**src/rtl/counter_ctrl.sv**
```systemverilog
// counter_ctrl: start/stop/pause tick counter with one-shot or periodic reload.
// Define COUNTER_CTRL_PRESCALE_EN to divide the count tick by PRESCALE clk cycles.
module counter_ctrl #(
  parameter int WIDTH    = 8,
  parameter int PRESCALE = 4
) (
  input  logic             clk,
  input  logic             reset,
  input  logic             start,
  input  logic             stop,
  input  logic             pause,
  input  logic             mode,
  input  logic [WIDTH-1:0] period,
  output logic [WIDTH-1:0] value,
  output logic             busy,
  output logic             done,
  output logic [WIDTH-1:0] wraps
);

  typedef enum logic [1:0] {
    IDLE   = 2'd0,
    RUN    = 2'd1,
    PAUSED = 2'd2
  } state_t;

  state_t           state;
  state_t           state_nxt;
  logic [WIDTH-1:0] period_q;
  logic             mode_q;
  logic [WIDTH-1:0] value_nxt;
  logic [WIDTH-1:0] wraps_nxt;
  logic             done_nxt;
  logic             start_ok;
  logic             abort;
  logic             load;
  logic             active;
  logic             tick;
  logic             terminal;

  if (PRESCALE < 1) begin : g_prescale_check
    $error("counter_ctrl: PRESCALE must be at least 1");
  end

  assign busy     = (state != IDLE);
  assign start_ok = start && (period != '0);
  assign abort    = stop && busy;
  assign load     = start_ok && !abort;
  // Leaving PAUSED counts on the same edge, so a pause delays done by exactly its length.
  assign active   = busy && !pause;
  assign terminal = (value == (period_q - WIDTH'(1)));

`ifdef COUNTER_CTRL_PRESCALE_EN
  localparam int PW = (PRESCALE > 1) ? $clog2(PRESCALE) : 1;
  logic [PW-1:0] presc;

  assign tick = active && (presc == PW'(PRESCALE - 1));

  always_ff @(posedge clk) begin
    if (reset) begin
      presc <= '0;
    end else if (abort) begin
      presc <= presc;
    end else if (load) begin
      presc <= '0;
    end else if (tick) begin
      presc <= '0;
    end else if (active) begin
      presc <= presc + PW'(1);
    end else begin
      presc <= presc;
    end
  end
`else
  assign tick = active;
`endif

  always_ff @(posedge clk) begin
    if (reset) begin
      state    <= IDLE;
      value    <= '0;
      wraps    <= '0;
      done     <= 1'b0;
      period_q <= '0;
      mode_q   <= 1'b0;
    end else begin
      state <= state_nxt;
      value <= value_nxt;
      wraps <= wraps_nxt;
      done  <= done_nxt;
      if (load) begin
        period_q <= period;
        mode_q   <= mode;
      end else begin
        period_q <= period_q;
        mode_q   <= mode_q;
      end
    end
  end

  always_comb begin
    state_nxt = state;
    if (abort) begin
      state_nxt = IDLE;
    end else if (start_ok) begin
      state_nxt = RUN;
    end else begin
      case (state)
        RUN, PAUSED: begin
          if (pause) begin
            state_nxt = PAUSED;
          end else if (tick && terminal && !mode_q) begin
            state_nxt = IDLE;
          end else begin
            state_nxt = RUN;
          end
        end
        default: state_nxt = IDLE;
      endcase
    end
  end

  always_comb begin
    value_nxt = value;
    wraps_nxt = wraps;
    done_nxt  = 1'b0;
    if (abort) begin
      value_nxt = '0;
    end else if (start_ok) begin
      value_nxt = '0;
      wraps_nxt = '0;
    end else if (tick) begin
      if (terminal) begin
        value_nxt = '0;
        done_nxt  = 1'b1;
        if (wraps != {WIDTH{1'b1}}) begin
          wraps_nxt = wraps + WIDTH'(1);
        end else begin
          wraps_nxt = wraps;
        end
      end else begin
        value_nxt = value + WIDTH'(1);
      end
    end else begin
      value_nxt = value;
    end
  end

endmodule

```
**config.mk**
```make
export PLATFORM = asap7
export DESIGN_NAME = counter_ctrl
export DESIGN_NICKNAME = d
export VERILOG_FILES = /design/src/rtl/counter_ctrl.sv
export SDC_FILE = /design/constraint.sdc
export NUM_CORES = 1
export LEC_CHECK = 0
export BUFFER_PORTS_ARGS = -buffer_cell BUFx2_ASAP7_75t_R
export CORE_MARGIN = 1.5
export CORE_UTILIZATION = 54
export CORNER = TC
export DETAILED_ROUTE_END_ITERATION = 6
export GPL_ROUTABILITY_DRIVEN = 0
export PLACE_DENSITY = 0.79
export RECOVER_POWER = 50
export SYNTH_ARGS = -nofsm -noshare
export SYNTH_HDL_FRONTEND = slang
export SYNTH_SLANG_ARGS = --single-unit
```
**constraint.sdc**
```tcl
# times in ps, capacitances in fF
create_clock -name clk -period 350 [get_ports clk]
set_clock_uncertainty 20 [all_clocks]
set_input_delay 52.5 -clock clk [delete_from_list [all_inputs] [get_ports clk]]
set_output_delay 52.5 -clock clk [all_outputs]
set_load 5 [all_outputs]
```
After elaboration in Yosys (flattened, before gate mapping)
Cells that the tools add are included.
{"block": "classes", "addsub": 3, "multipliers": 0, "div": 0, "n_lt_le_gt_ge": 0, "n_eq_ne": 4, "n_shift": 0, "mux": 10, "n_bitwise": 3, "n_reduce_logical": 20}
{"cell": "2-to-1 mux 8 bit", "n": 5}
{"cell": "adder 8 x 1 -> 8 bit (second input constant)", "n": 2}
{"cell": "== test 8 bit", "n": 1}
{"cell": "inequality test 8 bit (second input constant)", "n": 1}
{"cell": "nonzero test 2 bit", "n": 4}
{"cell": "nonzero test 8 bit", "n": 1}
{"cell": "OR reduction 4 bit", "n": 2}
{"cell": "subtractor 8 x 1 -> 8 bit (second input constant)", "n": 1}
{"cell": "logical AND 1 bit", "n": 6}
{"cell": "2-to-1 mux 1 bit", "n": 4}
{"cell": "AND reduction 4 bit", "n": 1}
{"cell": "OR reduction 2 bit", "n": 2}
{"cell": "logical NOT 1 bit", "n": 3}
{"cell": "NOT 1 bit", "n": 3}
{"cell": "OR reduction 3 bit", "n": 1}
{"cell": "== test 2 x 1 -> 1 bit (second input constant)", "n": 1}
{"cell": "== test 2 bit (second input constant)", "n": 1}
{"cell": "2-to-1 mux 2 bit", "n": 1}
{"block": "totals", "ff_bits": 28, "latch_bits": 0, "ram_bits": 0, "romBits": 0, "in_bits": 14, "memories": 0}

Longest topological paths before layout
Gate-level depths: netlist of the first run.
{"block": "logic_depth", "ltp_word": 8, "ltp_mapped": 7, "ltp_nobuf": 6}

Worst setup path after synthesis of the first run
OpenSTA, ideal clock, no wires.
{"block": "synth_timing", "kind": "flip-flop to flip-flop", "from": "register period_q[2]", "to": "register wraps[4]", "setup_time_ps": 20.5, "arrival_ps": 283.1, "path_slack_ps": 26.5, "stages_incl_launch_ff": 7, "synth_period_minus_slack_ps": 323.5, "path_cell_list": "DFFHQNx1 > XNOR2x2 > XOR2x2 > AO32x1 > AND3x1 > AND4x1 > AO221x2"}
{"block": "synth_via", "elab_chain_cells": 4}
{"item": "start: declaration", "line_no": "28", "source": "logic [WIDTH-1:0] period_q;"}
{"item": "start signal: assignment", "line_no": "91", "source": "period_q <= period;"}
{"item": "start signal: assignment", "line_no": "94", "source": "period_q <= period_q;"}
{"item": "subtractor 8 x 1 -> 8 bit", "line_no": "50", "source": "assign terminal = (value == (period_q - WIDTH'(1)));"}
{"item": "== test 8 bit", "line_no": "50"}
{"item": "nonzero test 2 bit (no source line)"}
{"item": "AND reduction 4 bit (no source line)"}
{"item": "end signal: assignment", "line_no": "88", "source": "wraps <= wraps_nxt;"}
{"item": "end: declaration", "line_no": "17", "source": "output logic [WIDTH-1:0] wraps"}
No other way between the ends.
A chain may end at the register's enable or synchronous reset.

Worst setup path after layout of the first run
{"block": "layout_timing", "from": "register period_q[1]", "to": "register value[1]"}
{"block": "layout_via", "elab_chain_cells": 3}
{"item": "subtractor 8 x 1 -> 8 bit", "line_no": "50"}
{"item": "== test 8 bit", "line_no": "50"}
{"item": "2-to-1 mux 8 bit", "line_no": "132", "source": "if (terminal) begin"}
{"item": "end signal: assignment", "line_no": "87", "source": "value <= value_nxt;"}
{"item": "end: declaration", "line_no": "14", "source": "output logic [WIDTH-1:0] value,"}
No other way between the ends.

==> results of run 1 <==
[through the flow]
step	cell area [µm²]	utilization (%)	setup WS (ps)	hold WS (ps)	total power, mW
final	26.87	67.34	12.01	6.095	0.1731
after global routing	26.87	67.34	3.612	3.539	0.1776
after CTS	26.70	66.90	4.693	0.1027	0.1729
after detailed placement	26.48	66.35	9.634	63.66	0.1407
after global placement	26.48	66.35	17.05	62.55	0.1399
after floorplan	22.74	-	26.47	39.67	0.1340
[path summary, 6_finish.rpt]
kind                from  slack [ps]  endpoint
max          period_q[1]          12  value[1]
min reg2reg       mode_q          63    mode_q
max reg2reg  period_q[1]          12  value[1]
min                 mode           6    mode_q
[flip-flops by register name, indices dropped and copies added (netlist names)]
register,cells
state,2
done,1
mode_q,1
wraps,8
value,8
period_q,8
[worst max-delay path: cells and delay by family, from the launching register on]
family          cells  cell delay, ps
xor+xnor            1              36
flops               1              83
compound gates      2              94
simple gates        3              89
[cells in the final DEF, fill, tap and decap left out, drive strengths merged, types with 3 or more instances in the layout]
master	count
OR4	3
NAND2	15
BUF	40
AND3	10
XOR2	6
AO21	4
AND5	8
OA211	14
OR2	3
DFFHQN	28
NOR3	3
OR5	3
XNOR2	12
NOR2	12
AND2	3
INV	24
AO221	6
OR3	4
[cell type report]
| type | instances | area [µm²] | area share [%] |
|---|---|---|---|
| Tap cell | 46 | 1.341 | 4.992 |
| Sequential cell | 28 | 8.165 | 30.39 |
| Timing Repair Buffer | 37 | 2.770 | 10.31 |
| Multi-Input combinational cell | 114 | 13.33 | 49.59 |
| Inverter | 24 | 1.050 | 3.907 |
| Clock buffer | 3 | 0.2187 | 0.8139 |
[logic make-up after synthesis]
group,share of synthesized area (%)
simple gates,29.29
compound gates,16.54
flops,35.90
buf+inv,5.577
xor+xnor,12.69
[metal layers]
layer / wire, µm / vias to the layer above
M1: - / 675
M2: 162 / 870
M3: 211 / 85
M4: 38 / 21
M5: 16 / 0
M6: 0 / 0
M7: 0 / -
[what timing repair did]
item / 4_1_cts / 5_1_grt
endpoints found under the setup margin: 0 / 6
hold buffers: 0 / 1
setup buffers: 0 / 1
gates resized for setup: 0 / 1
endpoints found under the hold margin: 0 / 1
[where the power goes]
part | internal, mW | total [mW] | leakage (nW) | switching, mW
Sequential | 0.0973 | 0.102 | 6.21 | 0.00443
Clock | 0.00903 | 0.0359 | 0.205 | 0.0269
Combinational | 0.0190 | 0.0355 | 16.6 | 0.0164
==> results_dict.tcl, run 1 <==
set metrics [dict create \
    synthArstFlopShare_pct 0 \
    routed_wl_um 429 \
    fillers 221 \
    worstPathArrival_ps 355 \
    synthFlopType "DFFHQNx1" \
    finalSetupViolCount 0 \
    drt-initial-drc-count 36 \
    busiest_layer "M2" \
    slew_viol_final 0 \
    grt_first_pass_wirelength_um 684 \
    cts_buffers 3 \
    dp_cells 247 \
    fp.dieH_um 9.489 \
    ant_nets 0 \
    synth_warnings 1 \
    clock_latency_ps 52 \
    clk_pin_slew_ps 43 \
    max_freq_mhz 2959 \
    cts_root_buf "BUFx2" \
    slowest_delay_ps 83 \
    area_growth_pct 18.14 \
    drc 0 \
    cts.sinks 28 \
    ys_seq_area_share_pct 35.90 \
    timing.final.crit_period_ps 338.0 \
    synth_most_common_cell "DFFHQNx1" \
    rsz0062_at_grt "no" \
    critPathKind "flop to flop" \
    grt_pass1_vias 1545 \
    cellLeakagePower_nw 23.02 \
    grt_max_degree 16 \
    p_per_area_nw_per_um2 6443 \
    drv_cap 0 \
    die_area_um2 90.04 \
    synth_nets 183 \
    placementRows 23 \
    yosys-top-cells-count "DFFHQNx1 (28), INVx1 (24), NAND2x1 (14), OA211x2 (14)" \
    initial_core_util_pct 57.00 \
    start_kind "flop" \
    portBuffers 31 \
    reg2reg_depth 6 \
    cp_max_fo 8 \
    layout-drive-gt1-share_pct 44.66 \
    cts.path.max_buffers 2 \
    pin_count 32 \
    cpMaxStageDelayCell "DFFHQNx1" \
    finalHoldViolCount 0 \
    post_drt_wl_per_cell_um 1.702 \
    tritoncts "done" \
    n_antenna_cell 0 \
    netlist.area_leader.share_pct 35.90 \
    ys_ff_latch 28 \
    m3_usage_pct 11.72 \
    core_um2 39.91 \
    dpl.hpwl_um 350.1 \
    synth_area_um2 22.75 \
    firstDrtPassIters 3 \
    end_kind "flop" \
    grt_use_m4_pct 2.099 \
    holdPathStages 2 \
    cts_htree_levels 1 \
    vias_per_cell 6.552 \
    vias 1651 \
    ys_types 29 \
    nets 222 \
    synth_top_area_cell "DFFHQNx1" \
    syn_area_per_cell_um2 0.1346 \
    instances_no_fill 252 \
    relSlewSlack_pct 72.94 \
    worstPathCellList "AND4x1 -> XNOR2x2 -> OA211x2 -> AND3x1 -> AO21x1 -> NOR3x1" \
    die_w_um 9.489 \
    grt_use_total_pct 5.883 \
    synthCells 169 \
    period_share_pct 96.57 \
    tns_ps 0 \
    status "completed" \
    worstHoldPathType "primary input to flop" \
    grtUsagem2_pct 12.72 \
    max-vdd-ir-drop_mv 2.373 \
    cp.required_ps 367 \
    max_slew.worst_pin.slew_ps 86.61 \
    synthTopCellsByArea "DFFHQNx1 (36%), XNOR2x2 (8.5%), OA211x2 (7.2%)" \
    grt.overflow.total 0 \
]
Note: power is estimated with default switching activity, not from simulation.
==> run 2, diff against run 1 <==
Settings changed: ABC_AREA set to 1, HOLD_SLACK_MARGIN set to 3.0, PLACE_DENSITY 0.79 to 0.77.
==> run 2 against run 1 <==
Effect of this change: global-route usage fell by 0.67 points; critical endpoint is now wraps[2]; sequential cell count unchanged; sequential share of layout area down 6.4 points; die area is 17% higher; wire length up 3.7%; non-clock buffer count is 15 higher; combinational power is 140% higher; fmax shrank 2.2%; first-iteration DRC count decreased by 44%; synthesized cell count rose by 35%.
==> results_dict.tcl, run 2 <==
set metrics [dict create \
    synth_warnings 1 \
    cts.sinks 28 \
    cts_root_buf "BUFx2" \
    final_common_cell "BUFx2" \
    clk_pin_slew_ps 47 \
    nets 294 \
    routed_wl_um 445 \
    r2r_slack_ps 4 \
    clock_latency_ps 52 \
    cp.required_ps 369 \
    post_drt_wl_per_cell_um 1.344 \
    worstHoldPathType "primary input to flop" \
    p_sw_share_pct 34.11 \
    vias_per_cell 5.586 \
    initial_core_util_pct 56.14 \
    rsz0062_at_grt "yes" \
    synth_nets 242 \
    hold_start "mode" \
    drc 0 \
    synthArstFlopShare_pct 0 \
    cts.path.max_buffers 2 \
    comb_power_share_pct 37.2 \
    clockPowerShare_pct 17.4 \
    dpl-instance-area_um2 32.56 \
    n_antenna_cell 0 \
    reg2reg_depth 12 \
    whs_ps 5.592 \
    worstPathArrival_ps 365 \
    placementRows 26 \
    whs_endpoint "mode_q" \
    design_area_um2 34.12 \
    grt_use_total_pct 5.211 \
    drt-initial-drc-count 20 \
    relSlewSlack_pct 59.88 \
    max_freq_mhz 2894 \
    r2r_start "period_q[0]" \
    top_regs "period_q (8), value (8), wraps (8)" \
    synthTopCellsByArea "DFFHQNx1 (29%), XOR2x2 (9.0%), NOR2x1 (6.1%)" \
    timing.final.crit_period_ps 345.6 \
    cp_max_fo 6 \
    cts_htree_levels 1 \
    crit_family "simple AND/OR/NAND/NOR gates" \
    dpl.hpwl_um 364.9 \
    grt_max_degree 16 \
    cts_buffers 3 \
    finalHoldViolCount 0 \
    die_w_um 10.27 \
    grt.overflow.total 0 \
    grt_first_pass_wirelength_um 759 \
    firstDrtPassIters 2 \
    pin_count 32 \
    ys_ff_latch 28 \
    slew_viol_final 0 \
    ys_seq_area_share_pct 28.63 \
    synth_top_area_cell "DFFHQNx1" \
    crit_cells 12 \
    ant_nets 0 \
    final_cell_mix "BUFx2 (43), INVx1 (34), DFFHQNx1 (27)" \
    p_per_area_nw_per_um2 6652 \
    ys_types 29 \
    fp.dieH_um 10.27 \
    max-vdd-ir-drop_mv 1.740 \
    grt_pass1_vias 1764 \
    period_share_pct 98.74 \
    core_um2 50.80 \
    start_kind "flop" \
    r2r-end "wraps[2]" \
    drv_cap 0 \
    synth_most_common_cell "INVx1" \
    holdPathStages 2 \
    portBuffers 31 \
    finalSetupViolCount 0 \
    syn_area_per_cell_um2 0.1251 \
    fillers 290 \
    cellLeakagePower_nw 28.57 \
    die_area_um2 105.4 \
    synthCells 228 \
    cpMaxStageDelayCell "DFFHQNx1" \
    status "completed" \
    internal_power_mw 0.1495 \
    setup_slack_ps 4.413 \
    synth_area_um2 28.52 \
    tritoncts "done" \
    end_kind "flop" \
    max_slew.worst_pin.slew_ps 128.4 \
    synthFlopType "DFFHQNx1" \
    tns_ps 0 \
    place_ws_ps 0.2431 \
    vias 1849 \
    area_growth_pct 19.63 \
    worstPathCellList "BUFx3 -> NAND2x2 -> XOR2x1 -> XOR2x2 -> NOR2x1 -> NAND2x1 -> NOR2x2 -> NAND2x2 -> OAI21x1 -> BUFx6f -> AND2x4 -> NOR2x2" \
    critPathKind "flop to flop" \
    p_sw_mw 0.07741 \
    pwr-share-seq_pct 45.3 \
    slowest_delay_ps 73 \
    netlist.area_leader.share_pct 28.63 \
    yosys-top-cells-count "INVx1 (33), DFFHQNx1 (28), NOR2x1 (20)" \
    cp_num_buf_inv 2 \
    layout-drive-gt1-share_pct 41.22 \
]
==> run 2: cell count changes after synthesis, sizes merged, moves of 8 or more <==
cell,change
NOR2,+17
AND5,-8
OA211,-13
AOI21,+11
OAI21,+12
XOR2,+14
XNOR2,-10
AND2,+9
INV,+15
==> run 2: area by class of cell <==
type	count	area, µm²	share of cell area (%)
inverter	39	1.779	5.214
timing repair buffer	52	4.184	12.26
tap	52	1.516	4.444
clock buffer	4	0.2916	0.8547
sequential	28	8.179	23.97
multi-input combinational	156	18.17	53.25
==> run 2: kinds of logic (layout without fill, tap and decap cells) <==
group,count (synthesis),count (layout),synth area share [%]
simple gates,94,94,35.22
buf+inv,44,95,8.078
compound gates,40,40,15.44
flops,28,28,28.63
xor+xnor,22,22,12.63
==> run 2: worst max-delay path by stage <==
stage	start	to	slack, ps
after floorplan	period_q[1]	wraps[4]	5
after global placement	period_q[0]	wraps[1]	5
after detailed placement	period_q[0]	wraps[1]	0.2
after CTS	period_q[0]	wraps[1]	0.9
after global routing	period_q[0]	wraps[2]	-4
final	period_q[0]	wraps[2]	4
==> run 2: metrics by stage <==
step | cells | util (%) | power [mW]
after floorplan | 228 | - | 0.1743
after global placement | 314 | 64.09 | 0.1853
after detailed placement | 314 | 64.09 | 0.1858
after CTS | 326 | 65.84 | 0.2234
after global routing | 331 | 67.16 | 0.2342
final | 331 | 67.16 | 0.2269
==> run 2: layer usage <==
metal / track usage (%) / routed length, µm / vias to the layer above
M1: - / - / 808
M4: 1.749 / 26 / 12
M7: 0 / 0 / -
M5: 1.231 / 7 / 0
M6: 0 / 0 / 0
M3: 9.940 / 204 / 59
M2: 12.33 / 207 / 970
==> run 2: power by group through the flow <==
| stage | registers, mW | clock network (mW) | logic [mW] |
|---|---|---|---|
| 2_1_floorplan | 0.108 | 0 | 0.0667 |
| 3_3_place_gp | 0.107 | 0 | 0.0781 |
| 3_5_place_dp | 0.107 | 0 | 0.0786 |
| 4_1_cts | 0.103 | 0.0401 | 0.0804 |
| 5_1_grt | 0.103 | 0.0425 | 0.0884 |
| 6_report | 0.103 | 0.0395 | 0.0845 |
==> run 2: timing repair <==
| item | CTS | global route |
|---|---|---|
| endpoints found under the hold margin | 7 | 0 |
| setup buffers | 1 | 4 |
| hold buffers | 7 | 0 |
| resized for setup | 0 | 5 |
| cloned | 0 | 1 |
| pin swaps | 1 | 7 |
| endpoints found under the setup margin | 5 | 7 |
==> run 3, diff against run 2 <==
Settings changed: BUFFER_PORTS_ARGS -buffer_cell BUFx2_ASAP7_75t_R to -buffer_cell BUFx3_ASAP7_75t_R, REMOVE_ABC_BUFFERS set to 1.
==> run 3 against run 2 <==
Effect of this change: the run now ends with setup timing unresolved; combinational power up 7.8%; setup slack worse by 6.1 ps; clock power up 1%; power up 3.2%; wire length up 11%; highest routed layer unchanged; sequential power about the same; final cell count up 3.3%; design area up 3.8%; clock-buffer cell count down 1; critical path depth down 1; largest power group unchanged; non-clock buffer count up 11; first-iteration DRC count up 70%.
==> results_dict.tcl, run 3 (same netlist as run 2, synthesis figures left out) <==
set metrics [dict create \
    setup_slack_ps -1.683 \
    routed_wl_um 492 \
    n_antenna_cell 0 \
    r2r_start "period_q[0]" \
    ant_nets 0 \
    vias_per_cell 5.655 \
    grt_use_total_pct 6.022 \
    final_cell_mix "BUFx3 (37), INVx1 (34), DFFHQNx1 (27)" \
    holdPathStages 4 \
    grt_max_degree 17 \
    post_drt_wl_per_cell_um 1.439 \
    grt_pass1_vias 1982 \
    placementRows 26 \
    finalHoldViolCount 0 \
    place_ws_ps -3.804 \
    nets 305 \
    violations "setup timing" \
    initial_core_util_pct 56.14 \
    cts.sinks 28 \
    pwr-share-seq_pct 44.1 \
    max-vdd-ir-drop_mv 1.800 \
    cts_htree_levels 1 \
    hold_start "period[1]" \
    worstPathArrival_ps 372 \
    clockPowerShare_pct 17.1 \
    clk_pin_slew_ps 50 \
    tritoncts "done" \
    start_kind "flop" \
    status "finished with violations" \
    max_slew.worst_pin.slew_ps 125.4 \
    drt-initial-drc-count 34 \
    cts_root_buf "BUFx2" \
    period_share_pct 100.5 \
    max_freq_mhz 2843 \
    layout-drive-gt1-share_pct 43.45 \
    drc 0 \
    whs_endpoint "period_q[1]" \
    comb_power_share_pct 38.9 \
    portBuffers 31 \
    pin_count 32 \
    vias 1934 \
    timing.final.crit_period_ps 351.7 \
    clock_latency_ps 54 \
    drv_cap 0 \
    slew_viol_final 0 \
    r2r_slack_ps -2 \
    final_common_cell "BUFx3" \
    fillers 283 \
    die_w_um 10.27 \
    fp.dieH_um 10.27 \
    die_area_um2 105.4 \
    whs_ps 5.459 \
    area_growth_pct 24.24 \
    cts.path.max_buffers 2 \
    core_um2 50.80 \
    p_sw_mw 0.08114 \
    design_area_um2 35.43 \
    worstHoldPathType "primary input to flop" \
    reg2reg_depth 11 \
    end_kind "flop" \
    top_regs "period_q (8), value (8), wraps (8)" \
    dpl.hpwl_um 402 \
    grt.overflow.total 0 \
    cellLeakagePower_nw 31.05 \
    firstDrtPassIters 3 \
    cp.required_ps 370 \
    cp_max_fo 6 \
    cts_buffers 3 \
    critPathKind "flop to flop" \
    rsz0062_at_grt "yes" \
    dpl-instance-area_um2 33.37 \
    p_per_area_nw_per_um2 6613 \
    finalSetupViolCount 5 \
    p_sw_share_pct 34.63 \
    grt_first_pass_wirelength_um 861 \
    internal_power_mw 0.1531 \
    r2r-end "wraps[3]" \
    relSlewSlack_pct 60.82 \
]
[run 3: area by class of cell]
type | instances | area, µm² | share of cell area, %
Clock buffer | 3 | 0.2187 | 0.6173
Clock inverter | 1 | 0.07290 | 0.2058
Inverter | 39 | 1.779 | 5.021
Multi-Input combinational cell | 156 | 18.17 | 51.28
Sequential cell | 28 | 8.179 | 23.09
Tap cell | 52 | 1.516 | 4.280
Timing Repair Buffer | 63 | 5.497 | 15.51
[run 3: repair_timing]
action	CTS	global route
setup buffers	2	7
hold endpoints to repair	12	1
gates resized for setup	2	3
endpoints found under the setup margin	5	15
cloned	1	0
pin swaps	2	13
hold buffers	10	1
[run 3: worst max-delay path: stages (launching register included)]
cell,delay [ps]
DFFHQNx2,82
NAND3x2,26
BUFx6f,26
XOR2x1,29
XOR2x1,28
OAI21x1,18
NOR2x2,18
NAND2x2,13
OAI21x1,22
BUFx6f,26
OAI21x1,15
NOR2x2,14
[run 3: layer usage]
metal | global-route usage (%) | wire, µm | up-vias
M1 | - | - | 829
M5 | 1.808 | 17 | 0
M6 | 0 | 0 | 0
M7 | 0 | 0 | -
M4 | 1.860 | 29 | 20
M2 | 12.28 | 186 | 1017
M3 | 13.02 | 259 | 68
[run 3: power groups by stage]
stage	sequential (mW)	combinational [mW]	clock (mW)
finish	0.103	0.0911	0.0400
detailed placement	0.108	0.0819	0
CTS	0.103	0.0854	0.0406
floorplan	0.108	0.0638	0
global route	0.104	0.0949	0.0442
global placement	0.108	0.0814	0
[run 3: how the worst max path moves through the flow]
| stage | startpoint | slack (ps) | cells after the start | endpoint |
|---|---|---|---|---|
| after detailed placement | period_q[1] | -4 | 12 | wraps[2] |
| after floorplan | period_q[0] | -23 | 9 | wraps[1] |
| after global routing | period_q[1] | -14 | 12 | wraps[3] |
| after global placement | period_q[1] | 1 | 12 | wraps[2] |
| final | period_q[0] | -2 | 11 | wraps[3] |
| after CTS | period_q[0] | -4 | 11 | wraps[5] |
[run 3: metrics by stage]
step | power [mW] | std cells | util (%) | setup TNS (ps)
global placement | 0.1891 | 317 | 65.70 | 0
CTS | 0.2294 | 334 | 68.25 | -16.88
detailed placement | 0.1897 | 317 | 65.70 | -7.652
finish | 0.2343 | 342 | 69.75 | -4.850
global route | 0.2426 | 342 | 69.75 | -95.71
floorplan | 0.1720 | 223 | - | -124.4
